==> config.mk <==
export PLATFORM = asap7
export DESIGN_NAME = sprite_line_fetcher
export DESIGN_NICKNAME = d
export VERILOG_FILES = /design/src/rtl/madnes_vram_pkg.sv /design/src/rtl/sprite_line_shifter.sv /design/src/rtl/sprite_line_fetcher.sv
export SDC_FILE = /design/constraint.sdc
export NUM_CORES = 1
export LEC_CHECK = 0
export CAP_MARGIN = 20
export CELL_PAD_IN_SITES_DETAIL_PLACEMENT = 1
export CELL_PAD_IN_SITES_GLOBAL_PLACEMENT = 1
export CORE_MARGIN = 1
export CORE_UTILIZATION = 31
export CORNER = TC
export CTS_CLUSTER_SIZE = 10
export DETAILED_ROUTE_END_ITERATION = 12
export DONT_BUFFER_PORTS = 1
export GPL_ROUTABILITY_DRIVEN = 0
export PLACE_DENSITY_LB_ADDON = 0.1
export SLEW_MARGIN = 15
export SYNTH_ARGS = -nofsm -noshare
export SYNTH_HDL_FRONTEND = slang
export SYNTH_SLANG_ARGS = --single-unit
export TNS_END_PERCENT = 5
==> constraint.sdc <==
# times in ps, capacitances in fF
create_clock -name clk -period 590 [get_ports clk]
set_clock_uncertainty 15 [all_clocks]
set_input_delay 0 -clock clk [delete_from_list [all_inputs] [get_ports clk]]
set_output_delay 0 -clock clk [all_outputs]
set_load 1 [all_outputs]
==> src/rtl/madnes_vram_pkg.sv <==
// Shared sprite VRAM definitions: field widths, the 128-bit sprite line
// type, the fetcher state encoding and a pixel-extraction helper.
package madnes_vram_pkg;

    localparam int SPRITE_ID_W  = 8;
    localparam int SPRITE_ROW_W = 4;
    localparam int PIX_W        = 8;
    localparam int LINE_PIXELS  = 16;

    typedef logic [LINE_PIXELS*PIX_W-1:0] sprite_line_t;

    typedef enum logic [1:0] {
        ST_IDLE  = 2'd0,
        ST_WAIT  = 2'd1,
        ST_SHIFT = 2'd2
    } fetch_state_t;

    // Pixel n of a line sits in byte n: even pixels in the low byte of each
    // 16-bit pair, odd pixels in the high byte.
    function automatic logic [PIX_W-1:0] line_pixel(input sprite_line_t line,
                                                     input logic [3:0]   idx);
        return line[idx*PIX_W +: PIX_W];
    endfunction

endpackage

==> src/rtl/sprite_line_shifter.sv <==
// Line buffer plus 16-entry pixel serializer with ready/valid output.
// A load replaces the buffer and restarts at pixel 0 (or 15 when flipped).
module sprite_line_shifter
    import madnes_vram_pkg::*;
(
    input  logic             clk,
    input  logic             rst_n,
    input  logic             load,
    input  sprite_line_t     line,
    input  logic             hflip,
    input  logic             pix_ready,
    output logic             pix_valid,
    output logic [PIX_W-1:0] pix_data,
    output logic             pix_last,
    output logic             line_done
);

    localparam logic [3:0] LAST_IDX = 4'(LINE_PIXELS - 1);

    sprite_line_t line_q;
    logic         hflip_q;
    logic         valid_q;
    logic [3:0]   idx;
    logic [3:0]   pos;

    // Buffer load and one-pixel advance per output handshake
    always_ff @(posedge clk or negedge rst_n) begin
        if (!rst_n) begin
            line_q  <= '0;
            hflip_q <= 1'b0;
            valid_q <= 1'b0;
            idx     <= '0;
        end else if (load) begin
            line_q  <= line;
            hflip_q <= hflip;
            valid_q <= 1'b1;
            idx     <= '0;
        end else if (valid_q && pix_ready) begin
            if (idx == LAST_IDX) begin
                valid_q <= 1'b0;
            end
            idx <= idx + 4'd1;
        end
    end

    assign pos       = hflip_q ? (LAST_IDX - idx) : idx;
    assign pix_valid = valid_q;
    assign pix_data  = valid_q ? line_pixel(line_q, pos) : '0;
    assign pix_last  = valid_q && (idx == LAST_IDX);
    assign line_done = valid_q && pix_ready && (idx == LAST_IDX);

endmodule

==> src/rtl/sprite_line_fetcher.sv <==
// Sprite line fetcher: accepts a (sprite, row, flip) request, reads one
// 128-bit line from sprite VRAM and streams it out as 16 pixels.
// Optional macro SPRITE_FETCH_PREFETCH_EN adds a spare line buffer so the
// next request can be fetched while the current line is still shifting.
//
// state    | meaning
// ST_IDLE  | no line in flight, request port open
// ST_WAIT  | address issued, counting down the VRAM read latency
// ST_SHIFT | line loaded, pixels streaming to the consumer
module sprite_line_fetcher
    import madnes_vram_pkg::*;
#(
    parameter int READ_LATENCY = 1
)(
    input  logic                                clk,
    input  logic                                rst_n,
    input  logic                                req_valid,
    output logic                                req_ready,
    input  logic [SPRITE_ID_W-1:0]              req_sprite,
    input  logic [SPRITE_ROW_W-1:0]             req_row,
    input  logic                                req_hflip,
    input  logic                                req_vflip,
    output logic [SPRITE_ID_W+SPRITE_ROW_W-1:0] vram_read_addr,
    input  sprite_line_t                        vram_read_data,
    output logic                                pix_valid,
    input  logic                                pix_ready,
    output logic [PIX_W-1:0]                    pix_data,
    output logic                                pix_last
);

    localparam logic [1:0]              LAT_LOAD = 2'(READ_LATENCY - 1);
    localparam logic [SPRITE_ROW_W-1:0] ROW_MAX  = '1;

    fetch_state_t state, state_nxt;
    logic         run_en;
    logic         fetch_busy;
    logic [1:0]   lat_cnt;
    logic         fetch_hflip;
    logic         accept;
    logic         fetch_done;
    logic         line_done;
    logic         ld_shift;
    logic         ld_hflip;
    sprite_line_t ld_line;

    assign accept     = req_valid && req_ready;
    assign fetch_done = fetch_busy && (lat_cnt == 2'd0);

`ifdef SPRITE_FETCH_PREFETCH_EN
    logic         spare_full;
    logic         spare_hflip;
    logic         spare_set;
    sprite_line_t spare_line;

    // Only one fetch may be in flight, and only into an empty spare buffer
    assign req_ready = run_en && ((state == ST_IDLE) ||
                                  ((state == ST_SHIFT) && !spare_full && !fetch_busy));
`else
    assign req_ready = run_en && (state == ST_IDLE);
`endif

    // Next-state decode and shifter load selection
    always_comb begin
        state_nxt = state;
        ld_shift  = 1'b0;
        ld_line   = vram_read_data;
        ld_hflip  = fetch_hflip;
`ifdef SPRITE_FETCH_PREFETCH_EN
        spare_set = 1'b0;
`endif
        case (state)
            ST_IDLE: begin
                if (accept) state_nxt = ST_WAIT;
            end
            ST_WAIT: begin
                if (fetch_done) begin
                    ld_shift  = 1'b1;
                    state_nxt = ST_SHIFT;
                end
            end
            ST_SHIFT: begin
`ifdef SPRITE_FETCH_PREFETCH_EN
                // Chain the next line into the shifter on the last handshake
                if (line_done) begin
                    if (spare_full) begin
                        ld_shift = 1'b1;
                        ld_line  = spare_line;
                        ld_hflip = spare_hflip;
                    end else if (fetch_done) begin
                        ld_shift = 1'b1;
                    end else if (fetch_busy || accept) begin
                        state_nxt = ST_WAIT;
                    end else begin
                        state_nxt = ST_IDLE;
                    end
                end else if (fetch_done) begin
                    spare_set = 1'b1;
                end
`else
                if (line_done) state_nxt = ST_IDLE;
`endif
            end
            default: state_nxt = ST_IDLE;
        endcase
    end

    // State register, request capture and read-latency down-counter
    always_ff @(posedge clk or negedge rst_n) begin
        if (!rst_n) begin
            state          <= ST_IDLE;
            run_en         <= 1'b0;
            fetch_busy     <= 1'b0;
            lat_cnt        <= '0;
            fetch_hflip    <= 1'b0;
            vram_read_addr <= '0;
        end else begin
            state  <= state_nxt;
            run_en <= 1'b1;
            if (accept) begin
                vram_read_addr <= {req_sprite, req_vflip ? (ROW_MAX - req_row) : req_row};
                fetch_hflip    <= req_hflip;
                fetch_busy     <= 1'b1;
                lat_cnt        <= LAT_LOAD;
            end else if (fetch_busy) begin
                if (lat_cnt == 2'd0) begin
                    fetch_busy <= 1'b0;
                end else begin
                    lat_cnt <= lat_cnt - 2'd1;
                end
            end
        end
    end

`ifdef SPRITE_FETCH_PREFETCH_EN
    // Spare line holds a prefetched read until the current line drains
    always_ff @(posedge clk or negedge rst_n) begin
        if (!rst_n) begin
            spare_full  <= 1'b0;
            spare_hflip <= 1'b0;
            spare_line  <= '0;
        end else if (spare_set) begin
            spare_full  <= 1'b1;
            spare_hflip <= fetch_hflip;
            spare_line  <= vram_read_data;
        end else if (ld_shift && spare_full) begin
            spare_full <= 1'b0;
        end
    end
`endif

    sprite_line_shifter u_shifter (
        .clk       (clk),
        .rst_n     (rst_n),
        .load      (ld_shift),
        .line      (ld_line),
        .hflip     (ld_hflip),
        .pix_ready (pix_ready),
        .pix_valid (pix_valid),
        .pix_data  (pix_data),
        .pix_last  (pix_last),
        .line_done (line_done)
    );

endmodule
==> results of run 1 <==
==> per-stage QoR <==
stage / total power (uW) / instance area, um^2 / cells / utilization [%]
after CTS: 2092 / 155.5 / 1367 / 38.65
after detailed placement: 1660 / 132.9 / 1106 / 33.01
after global placement: 1656 / 132.9 / 1106 / 33.01
after floorplan: 1534 / 133.3 / 1018 / -
after global routing: 2337 / 176.9 / 1645 / 43.96
final: 2244 / 176.9 / 1645 / 43.96
==> how the worst min path moves through the flow <==
stage / from / to / slack, ps
finish: vram_read_data[11] / u_shifter.line_q[11] / -71
global route: req_hflip / fetch_hflip / -81
CTS: req_sprite[6] / vram_read_addr[10] / -102
detailed placement: rst_n / vram_read_addr[1] / -31
global placement: rst_n / vram_read_addr[1] / -31
floorplan: rst_n / fetch_busy / -36
==> flip-flops by register name (all words and copies together) (netlist names) <==
register and flops:
u_shifter.line_q 128, vram_read_addr 12, u_shifter.idx 4, lat_cnt 2, state 2, fetch_busy 1
fetch_hflip 1, run_en 1, u_shifter.hflip_q 1, u_shifter.pix_valid 1
==> per-layer routing <==
| layer | up-vias | share of wire [%] | routed length (um) |
|---|---|---|---|
| M6 | 0 | 0 | 0 |
| M2 | 6149 | 40 | 1623 |
| M3 | 467 | 49 | 1978 |
| M4 | 131 | 6.8 | 274 |
| M7 | - | 0 | 0 |
| M5 | 2 | 3.3 | 133 |
| M1 | 4066 | - | - |
==> worst register-to-register path: stages, from the launching register on <==
cell         delay (ps)
DFFASRHQNx1          74
INVx1                20
AND5x1               66
BUFx6f               46
BUFx24               75
NOR2x1               57
AO21x1               26
BUFx2                19
BUFx2                18
BUFx2                18
==> area by class of cell <==
| type | instances | share of cell area [%] |
|---|---|---|
| clock buffers | 22 | 2.374 |
| clock inverters | 10 | 0.8984 |
| inverters | 50 | 1.261 |
| multi-input cells | 592 | 34.29 |
| flip-flops and latches | 153 | 32.79 |
| well taps | 148 | 2.440 |
| tie cells | 154 | 3.808 |
| repair buffers | 516 | 22.14 |
==> power groups by stage <==
stage                     Clock [uW]  Combinational, uW  Sequential [uW]
after global routing             305               1390              646
after global placement             0               1010              643
after floorplan                    0                937              598
final                            290               1320              635
after detailed placement           0               1020              640
after CTS                        295               1160              636
==> logic make-up after synthesis <==
kind of cell,count (synthesis),share of synthesized area [%]
simple gates,297,21.10
compound gates,283,25.31
flops,153,45.82
buf+inv,119,6.220
xor+xnor,12,1.520
other cells,1,0.03455
==> cells in the final DEF, fill, tap and decap left out, types with 25 or more instances in the layout <==
cell type and n:
AND2x2 61, AO21x1 148, AO221x1 28, BUFx2 503
DFFASRHQNx1 153, INVx1 47, NOR2x1 123, OA211x2 25
OR3x1 43, TIEHIx1 154
==> flow_summary_export.csv, run 1 <==
group,metric,value,unit
run_status,status,"finished with violations",
run_status,violations,"hold timing",
route,postRouteAntennaNets,0,
critical_path,crit_slowest_cell,"XNOR2x2",
power,irDropWorstVdd,4.649,mV
clocking,cts-buffers-inserted,17,
clocking,cts-htree-levels,4,
power,p_comb_share,58.8,%
sta,relSlewSlack,22.50,%
global_routing,m3_usage,17.63,%
sta,fin_crit,471.1,ps
route,vias_per_cell,6.574,
synthesis,ys_async_sr_fraction,100.0,%
sta,setup-violations-final,0,
die,die_y,22.21,um
global_routing,groute.usage.overall,9.302,%
critical_path,start_kind,"flop",
power,swShare,39.55,%
route,vias,10820,
run,cap_violations,0,
critical_path,r2r_cells,9,
final_layout,n_antenna_cell,0,
critical_path,worstSetupPathType,"flop to primary output",
global_routing,busiest_layer,"M2",
critical_path,cp.arrival,456,ps
worst_hold_path,hold_depth,3,
global_routing,grt_pass1_wl,5.431,mm
final_layout,drive_gt1_share,47.16,%
critical_path,r2r-start,"fetch_busy",
global_routing,grt_use_m4,3.048,%
route,drc_errors,0,
critical_path,crit_end,"pix_data[6]",
clocking,cts.path.max_buffers,2,
sta,whs,-71.20,ps
sta,max_freq,2123,MHz
global_routing,grt_pass1_vias,9054,
die,core,402.4,um^2
final_layout,n_fill_cell,2686,
route,dr.pass1.iters,4,
clocking,insertion_delay,93,ps
synthesis,yosysMostFrequentCell,"DFFASRHQNx1",
power,pwr-share-clk,12.9,%
critical_path,critical_path_required,575,ps
critical_path,cp_top_family,"XOR/XNOR gates",
sta,tightest_slew,248.0,ps
power,p_leak,0.1247,uW
sta,drv_slew,0,
sta,setup_ws,118.9,ps
synthesis,synth_flop_cell,"DFFASRHQNx1",
power,power.density,12690,nW/um^2
clocking,cts_num_sinks,153,
critical_path,cp_slowest_stage_delay,114,ps
route,drt-wirelength-per-cell,2.438,um
critical_path,r2r_slack,148,ps
critical_path,critPathLaunch,"u_shifter.idx[0]",
critical_path,r2r_end,"u_shifter.line_q[109]",
final_layout,multiInputGateArea,60.67,um^2
synthesis,yosys.area.top_type,"DFFASRHQNx1",
sta,fin_tns_setup,0,ps
critical_path,cp.buffers_inverters,0,
sta,hold_viol,176,
placement,portBuffers,0,
global_routing,grt_start_max_net_pins,154,
die,placementRows,74,
critical_path,path_cells,"XNOR2x2 > AND2x2 > OR3x1 > OA211x2 > OAI22x1",
synthesis,syn_avg_cell_area,0.1463,um^2
worst_hold_path,hp-class,"primary input to flop",
power,p_int,1356,uW
synthesis,ys_top_cells_by_area,"DFFASRHQNx1 (46%), AO21x1 (10%), NOR2x1 (8.5%), AND2x2 (4.2%), AO221x1 (3.2%)",
route,routed_wl,4.010,mm
critical_path,crit_path_max_fanout,41,
clocking,postCtsSetupBuffers,0,
global_routing,grtUsagem2,21.84,%
final_layout,register_area,58.00,um^2
critical_path,cp_num_cells,5,
synthesis,yosys.cell_types.count,33,
clocking,path_clk_slew,18,ps
power,power.switching,887.7,uW
final_layout,area_delta_synth_final,39.75,%
clocking,hold_buffers,229,
synthesis,synth.top_cell.area_share,45.82,%
synthesis,ys_seq_area_share,45.82,%
die,die-area,493.2,um^2
die,die_w,22.21,um
sta,period_share,79.85,%
placement,hpwl,2.562,mm
die,start_util,31.45,%
critical_path,crit_path_end_kind,"primary output",
clocking,cts_root_buf,"BUFx4",
synthesis,yosysWarnings,1,
final_layout,layout.nets,1630,
power,power_frac_seq,28.3,%
global_routing,grt.overflow.total,0,
die,num_io_pins,169,
synthesis,syn_area,126.6,um^2
synthesis,synth_cells,865,
placement,pre_cts_ws,215.1,ps
route,drt_iter0_drc,311,
clocking,cts_tree,"done",
synthesis,synth_common_cells,"DFFASRHQNx1 (153), AO21x1 (148), NOR2x1 (123), AND2x2 (61)",
synthesis,synth_seq_cells,153,
sta,rsz0062_at_grt,"false",
Note: power is estimated with default switching activity, not from simulation.
==> run 2, diff against run 1 <==
Settings changed: ABC_AREA set to 1.
Clock period 590 ps to 384 ps, I/O delays scaled along.
==> run 2 against run 1 <==
The run still ends with hold timing unresolved; sequential share of layout area rose by 1.3 points; non-clock buffer count rose by 1; area after synthesis fell by 5.8%; power rose by 58%; register-to-register slack got worse by 140 ps; hold slack got worse by 13 ps; first-iteration DRC count fell by 35%; final cell count fell by 3.0%.
==> flow_summary_export.csv, run 2 <==
group,metric,value,unit
die,num_io_pins,169,
route,drc_errors,0,
final_layout,regMostFlops,"u_shifter.line_q",
sta,setup-violations-final,0,
clocking,cts_root_buf,"BUFx4",
clocking,insertion_delay,92,ps
critical_path,critical_path_required,452,ps
final_layout,largest_register_ffs,128,
clocking,cts-htree-levels,4,
die,die_y,21.61,um
die,core,380.0,um^2
final_layout,fin_util,44.83,%
run_status,violations,"hold timing",
route,drt-wirelength-per-cell,2.179,um
clocking,path_clk_slew,16,ps
placement,portBuffers,0,
power,power,3552,uW
run_status,status,"finished with violations",
final_layout,final_cell_mix,"BUFx2 (492), TIEHIx1 (154), AO21x1 (153), DFFASRHQNx1 (153), NOR2x1 (135)",
synthesis,syn_area,119.2,um^2
die,die_w,21.61,um
synthesis,synth_seq_cells,153,
critical_path,start_kind,"flop",
synthesis,synth_flop_cell,"DFFASRHQNx1",
power,power.density,20850,nW/um^2
sta,drv_slew,0,
route,postRouteAntennaNets,0,
clocking,cts_num_sinks,153,
sta,hold_viol,146,
global_routing,grt_pass1_wl,4.668,mm
global_routing,grt_start_max_net_pins,153,
critical_path,crit_path_max_fanout,82,
power,irDropWorstVdd,7.322,mV
sta,whs,-84.27,ps
route,routed_wl,3.478,mm
global_routing,grt.overflow.total,0,
synthesis,ys_async_sr_fraction,100.0,%
final_layout,drive_gt1_share,39.81,%
route,vias_per_cell,6.024,
final_layout,fin_cells,1596,
final_layout,reg.largest.list,"u_shifter.line_q x128, vram_read_addr x12, u_shifter.idx x4",
synthesis,ys_seq_area_share,48.64,%
critical_path,worstSetupPathType,"flop to flop",
route,drt_iter0_drc,202,
placement,hpwl,2.131,mm
route,dr.pass1.iters,4,
final_layout,area_delta_synth_final,42.87,%
route,vias,9614,
global_routing,grt_pass1_vias,8192,
critical_path,cp.arrival,445,ps
sta,relSlewSlack,41.15,%
synthesis,syn_avg_cell_area,0.1485,um^2
power,p_leak,0.1173,uW
sta,max_freq,2658,MHz
sta,rsz0062_at_grt,"true",
synthesis,ys_top_cells_by_area,"DFFASRHQNx1 (49%), AO21x1 (11%), AOI21x1 (11%), NOR2x1 (9.9%), NAND2x1 (5.9%)",
die,placementRows,72,
clocking,cts-buffers-inserted,17,
sta,fin_tns_setup,0,ps
synthesis,yosys.cell_types.count,22,
critical_path,crit_path_end_kind,"flop",
global_routing,groute.usage.overall,8.422,%
clocking,cts_tree,"done",
synthesis,yosys.area.top_type,"DFFASRHQNx1",
die,start_util,31.38,%
sta,period_share,97.97,%
sta,fin_crit,376.2,ps
run,cap_violations,0,
worst_hold_path,hp-class,"primary input to flop",
synthesis,synth.top_cell.area_share,48.64,%
die,die-area,467.0,um^2
sta,tightest_slew,188.3,ps
placement,place_inst,1056,
final_layout,layout.nets,1585,
final_layout,layout_commonest_cell,"BUFx2",
synthesis,yosysWarnings,1,
synthesis,synth_cells,803,
synthesis,synth_common_cells,"AO21x1 (153), DFFASRHQNx1 (153), NOR2x1 (135), AOI21x1 (112), NAND2x1 (80)",
final_layout,n_antenna_cell,0,
clocking,cts.path.max_buffers,2,
[run 2: cell count changes after synthesis, moves of 12 or more]
cell / before / now
OA31x2: 14 / 0
AO221x1: 28 / 0
OR2x2: 18 / 0
OA211x2: 25 / 0
OAI22x1: 15 / 0
NAND2x1: 21 / 80
NOR2x1: 123 / 135
BUFx2: 47 / 27
OR3x1: 43 / 0
AOI21x1: 14 / 112
AND2x2: 61 / 11
[run 2: area by class of cell]
class | instances | area (um^2)
clock buffers | 27 | 4.695
clock inverters | 5 | 0.3791
fillers | 2573 | 209.7
inverters | 46 | 2.289
multi-input cells | 548 | 52.69
flip-flops and latches | 153 | 58.00
well taps | 144 | 4.199
tie cells | 154 | 6.736
repair buffers | 517 | 40.93
repair inverters | 2 | 0.4374
[run 2: through the flow]
step / setup slack [ps] / area, um^2
CTS: -0.06925 / 148.3
global placement: 61.68 / 125.7
global route: -7.395 / 170.4
finish: 7.799 / 170.4
detailed placement: 59.32 / 125.7
floorplan: 126.7 / 125.9
[run 2: final timing paths]
| check | start | to | slack, ps | cells after the start |
|---|---|---|---|---|
| setup / recovery | lat_cnt[1] | u_shifter.line_q[71] | 8 | 8 |
| hold / removal | vram_read_data[32] | u_shifter.line_q[32] | -84 | 2 |
| setup reg to reg | lat_cnt[1] | u_shifter.line_q[71] | 8 | 8 |
| hold reg to reg | fetch_hflip | u_shifter.hflip_q | 59 | 2 |
| max in group asynchronous | rst_n | u_shifter.line_q[88] | 216 | 8 |
| min in group asynchronous | rst_n | u_shifter.line_q[36] | -22 | 6 |
[run 2: kinds of logic (layout without fill, tap and decap cells)]
family	count (synthesis)	after routing	synth area share, %
buffers and inverters	101	597	7.178
DFF	153	153	48.64
AOI/OAI and AO/OA	292	292	24.81
and+or+nand+nor	247	247	18.12
xor gates and xnor gates	9	9	1.211
other	1	154	0.03668
[run 2: critical path: stages (launching register included)]
cell and delay, ps:
DFFASRHQNx1 66, AND2x2 28, AND3x1 48, BUFx10 44, NOR2x1 29, AO21x1 28
BUFx2 20, BUFx2 18, BUFx2 18
[run 2: routing by layer]
metal / vias to the layer above / wire [um] / track usage, %
M7: - / 0 / 0
M6: 0 / 0 / 0
M5: 0 / 120 / 2.692
M4: 117 / 279 / 4.586
M3: 377 / 1655 / 15.20
M2: 5370 / 1422 / 19.30
M1: 3750 / - / -
[run 2: what timing repair did]
| action | 4_1_cts | 5_1_grt |
|---|---|---|
| endpoints found under the setup margin | 8 | 8 |
| endpoints found under the hold margin | 304 | 179 |
| setup buffers | 9 | 5 |
| pin swaps | 3 | 17 |
| gates cloned | 1 | 3 |
| hold buffers | 221 | 268 |
[run 2: report_power, final]
part           total (uW)  internal, uW  switching [uW]
Combinational        2170          1030            1140
Clock                 435           250             185
Sequential            944           752             192
Total                3550          2030            1520
==> run 3, diff against run 2 <==
Settings changed: ABC_AREA 1 to unset, CORE_UTILIZATION 31 to 46.
==> run 3 against run 2 <==
The flow still finishes with violations (hold timing); power up 1.3%; final area is 6.1% higher; global-route usage is 3.7 points higher; sequential share of layout area shrank 1.9 points; wire length rose by 22%; sequential power rose by 3.6%; combinational power about the same; critical path depth is 1 lower; register-to-register slack gained 15 ps; final cell count rose by 3.7%; largest power group unchanged; highest routed layer unchanged.
==> flow_summary_export.csv, run 3 (synthesized netlist as in run 1, its figures left out) <==
group,metric,value,unit
die,die-area,345.5,um^2
route,wl_m3,2.257,mm
final_layout,fin_cells,1655,
run_status,status,"finished with violations",
critical_path,crit_path_end_kind,"primary output",
route,drc_errors,0,
placement,portBuffers,0,
clocking,cts_num_sinks,153,
final_layout,n_fill_cell,2173,
critical_path,worstSetupPathType,"flop to primary output",
clocking,insertion_delay,87,ps
power,power.switching,1448,uW
sta,fin_crit,378.3,ps
route,vias_per_cell,6.990,
sta,whs,-65.27,ps
power,swShare,40.26,%
die,placementRows,61,
die,start_util,46.51,%
run_status,violations,"hold timing",
power,p_leak,0.1299,uW
clocking,cts_tree,"done",
placement,place_inst,1090,
final_layout,area_delta_synth_final,42.72,%
sta,rsz0062_at_grt,"true",
route,routed_wl,4.241,mm
global_routing,grt_pass1_vias,9406,
final_layout,layout.nets,1666,
final_layout,layout_commonest_cell,"BUFx2",
final_layout,final_cell_mix,"BUFx2 (506), TIEHIx1 (154), DFFASRHQNx1 (153)",
power,power_frac_seq,27.2,%
sta,relSlewSlack,56.29,%
clocking,cts-buffers-inserted,17,
final_layout,regMostFlops,"u_shifter.line_q",
sta,max_freq,2643,MHz
sta,drv_slew,0,
die,die_y,18.59,um
final_layout,n_antenna_cell,0,
sta,setup-violations-final,0,
power,p_comb_share,60.6,%
power,irDropWorstVdd,8.865,mV
die,die_w,18.59,um
sta,hold_viol,130,
run,cap_violations,0,
global_routing,grt_pass1_wl,5.212,mm
route,vias,11570,
final_layout,largest_register_ffs,128,
critical_path,cp.arrival,363,ps
clocking,cts.path.max_buffers,2,
power,power.density,19910,nW/um^2
die,core,272.2,um^2
critical_path,crit_path_max_fanout,9,
route,m2Wirelength,1.446,mm
route,wl_m4,420,um
power,p_int,2148,uW
die,num_io_pins,169,
placement,hpwl,2.282,mm
route,drt_iter0_drc,484,
final_layout,reg.largest.list,"u_shifter.line_q x128, vram_read_addr x12, u_shifter.idx x4",
route,drt-wirelength-per-cell,2.563,um
clocking,cts-htree-levels,4,
power,pwr-share-clk,12.2,%
worst_hold_path,hp-class,"primary input to flop",
route,postRouteAntennaNets,0,
sta,period_share,98.52,%
global_routing,groute.usage.overall,12.13,%
route,dr.pass1.iters,6,
global_routing,grt.overflow.total,0,
global_routing,grt_start_max_net_pins,154,
clocking,cts_root_buf,"BUFx4",
power,power,3596,uW
critical_path,start_kind,"flop",
clocking,path_clk_slew,19,ps
critical_path,critical_path_required,369,ps
sta,tightest_slew,139.9,ps
final_layout,drive_gt1_share,48.60,%
==> run 3: cell count changes in the layout (fill, tap and decap cells not counted), sizes merged, moves of 25 or more <==
| cell | before | now |
|---|---|---|
| AO221 | 0 | 28 |
| AND2 | 11 | 61 |
| NAND2 | 80 | 22 |
| OR3 | 0 | 43 |
| AOI21 | 112 | 14 |
| OA211 | 0 | 25 |
==> run 3: routing by layer <==
metal | global-route usage (%) | part of all wire (%)
M2 | 28.33 | 34
M7 | 0 | 0
M6 | 0 | 0
M5 | 2.815 | 2.7
M3 | 24.41 | 53
M4 | 4.046 | 9.9
==> run 3: cell type report <==
cell class                      instances  area [um^2]  area share (%)
Clock buffer                           19        3.718           2.058
Inverter                               50        2.274           1.259
Tap cell                              122        3.558           1.969
Tie cell                              154        6.736           3.729
Timing Repair Buffer                  547        42.54           23.55
Multi-Input combinational cell        597        61.82           34.22
Sequential cell                       153        58.00           32.10
Clock inverter                         13        2.012           1.114
==> run 3: final timing paths <==
check / slack (ps) / end / from / depth (start not counted)
worst max-delay path: 6 / pix_data[1] / u_shifter.idx[1] / 7
worst min-delay path: -65 / u_shifter.line_q[30] / vram_read_data[30] / 3
worst max register to register: 23 / u_shifter.line_q[68] / state[0] / 8
worst min register to register: 63 / fetch_busy / lat_cnt[0] / 2
max in group asynchronous: 281 / u_shifter.pix_valid / rst_n / 7
min in group asynchronous: -18 / u_shifter.line_q[46] / rst_n / 6
==> run 3: power by group through the flow <==
stage                     sequential, uW  combinational [uW]  clock, uW
after CTS                            966                1800        437
after global placement               977                1550          0
after global routing                 987                2260        454
after detailed placement             975                1560          0
after floorplan                      918                1440          0
final                                978                2180        438
==> run 3: per-stage QoR <==
step                      worst slack (ps)  util, %  hold slack [ps]  setup TNS [ps]  instance area, um^2
after floorplan                      117.4        -           -36.16               0                133.3
after global placement               57.66    48.99           -30.71               0                133.3
after detailed placement             56.77    48.99           -31.22               0                133.3
after CTS                           -3.325    57.71           -84.97          -6.368                157.1
after global routing                -3.438    66.38           -69.09          -8.302                180.7
final                                5.671    66.38           -65.27               0                180.7
==> run 3: critical path, stage by stage (launching register included) <==
cell         delay, ps
DFFASRHQNx1         86
BUFx3               34
BUFx6f              21
OR3x1               27
OA211x2             36
AO21x2              30
AOI21x1             12
AO22x2              28
==> run 3: timing repair <==
| item | in CTS | in global routing |
|---|---|---|
| hold buffers | 229 | 279 |
| setup endpoints to repair | 8 | 8 |
| hold endpoints to repair | 304 | 162 |
| pin swaps | 2 | 12 |
| setup buffers | 5 | 11 |
| cloned | 3 | 4 |
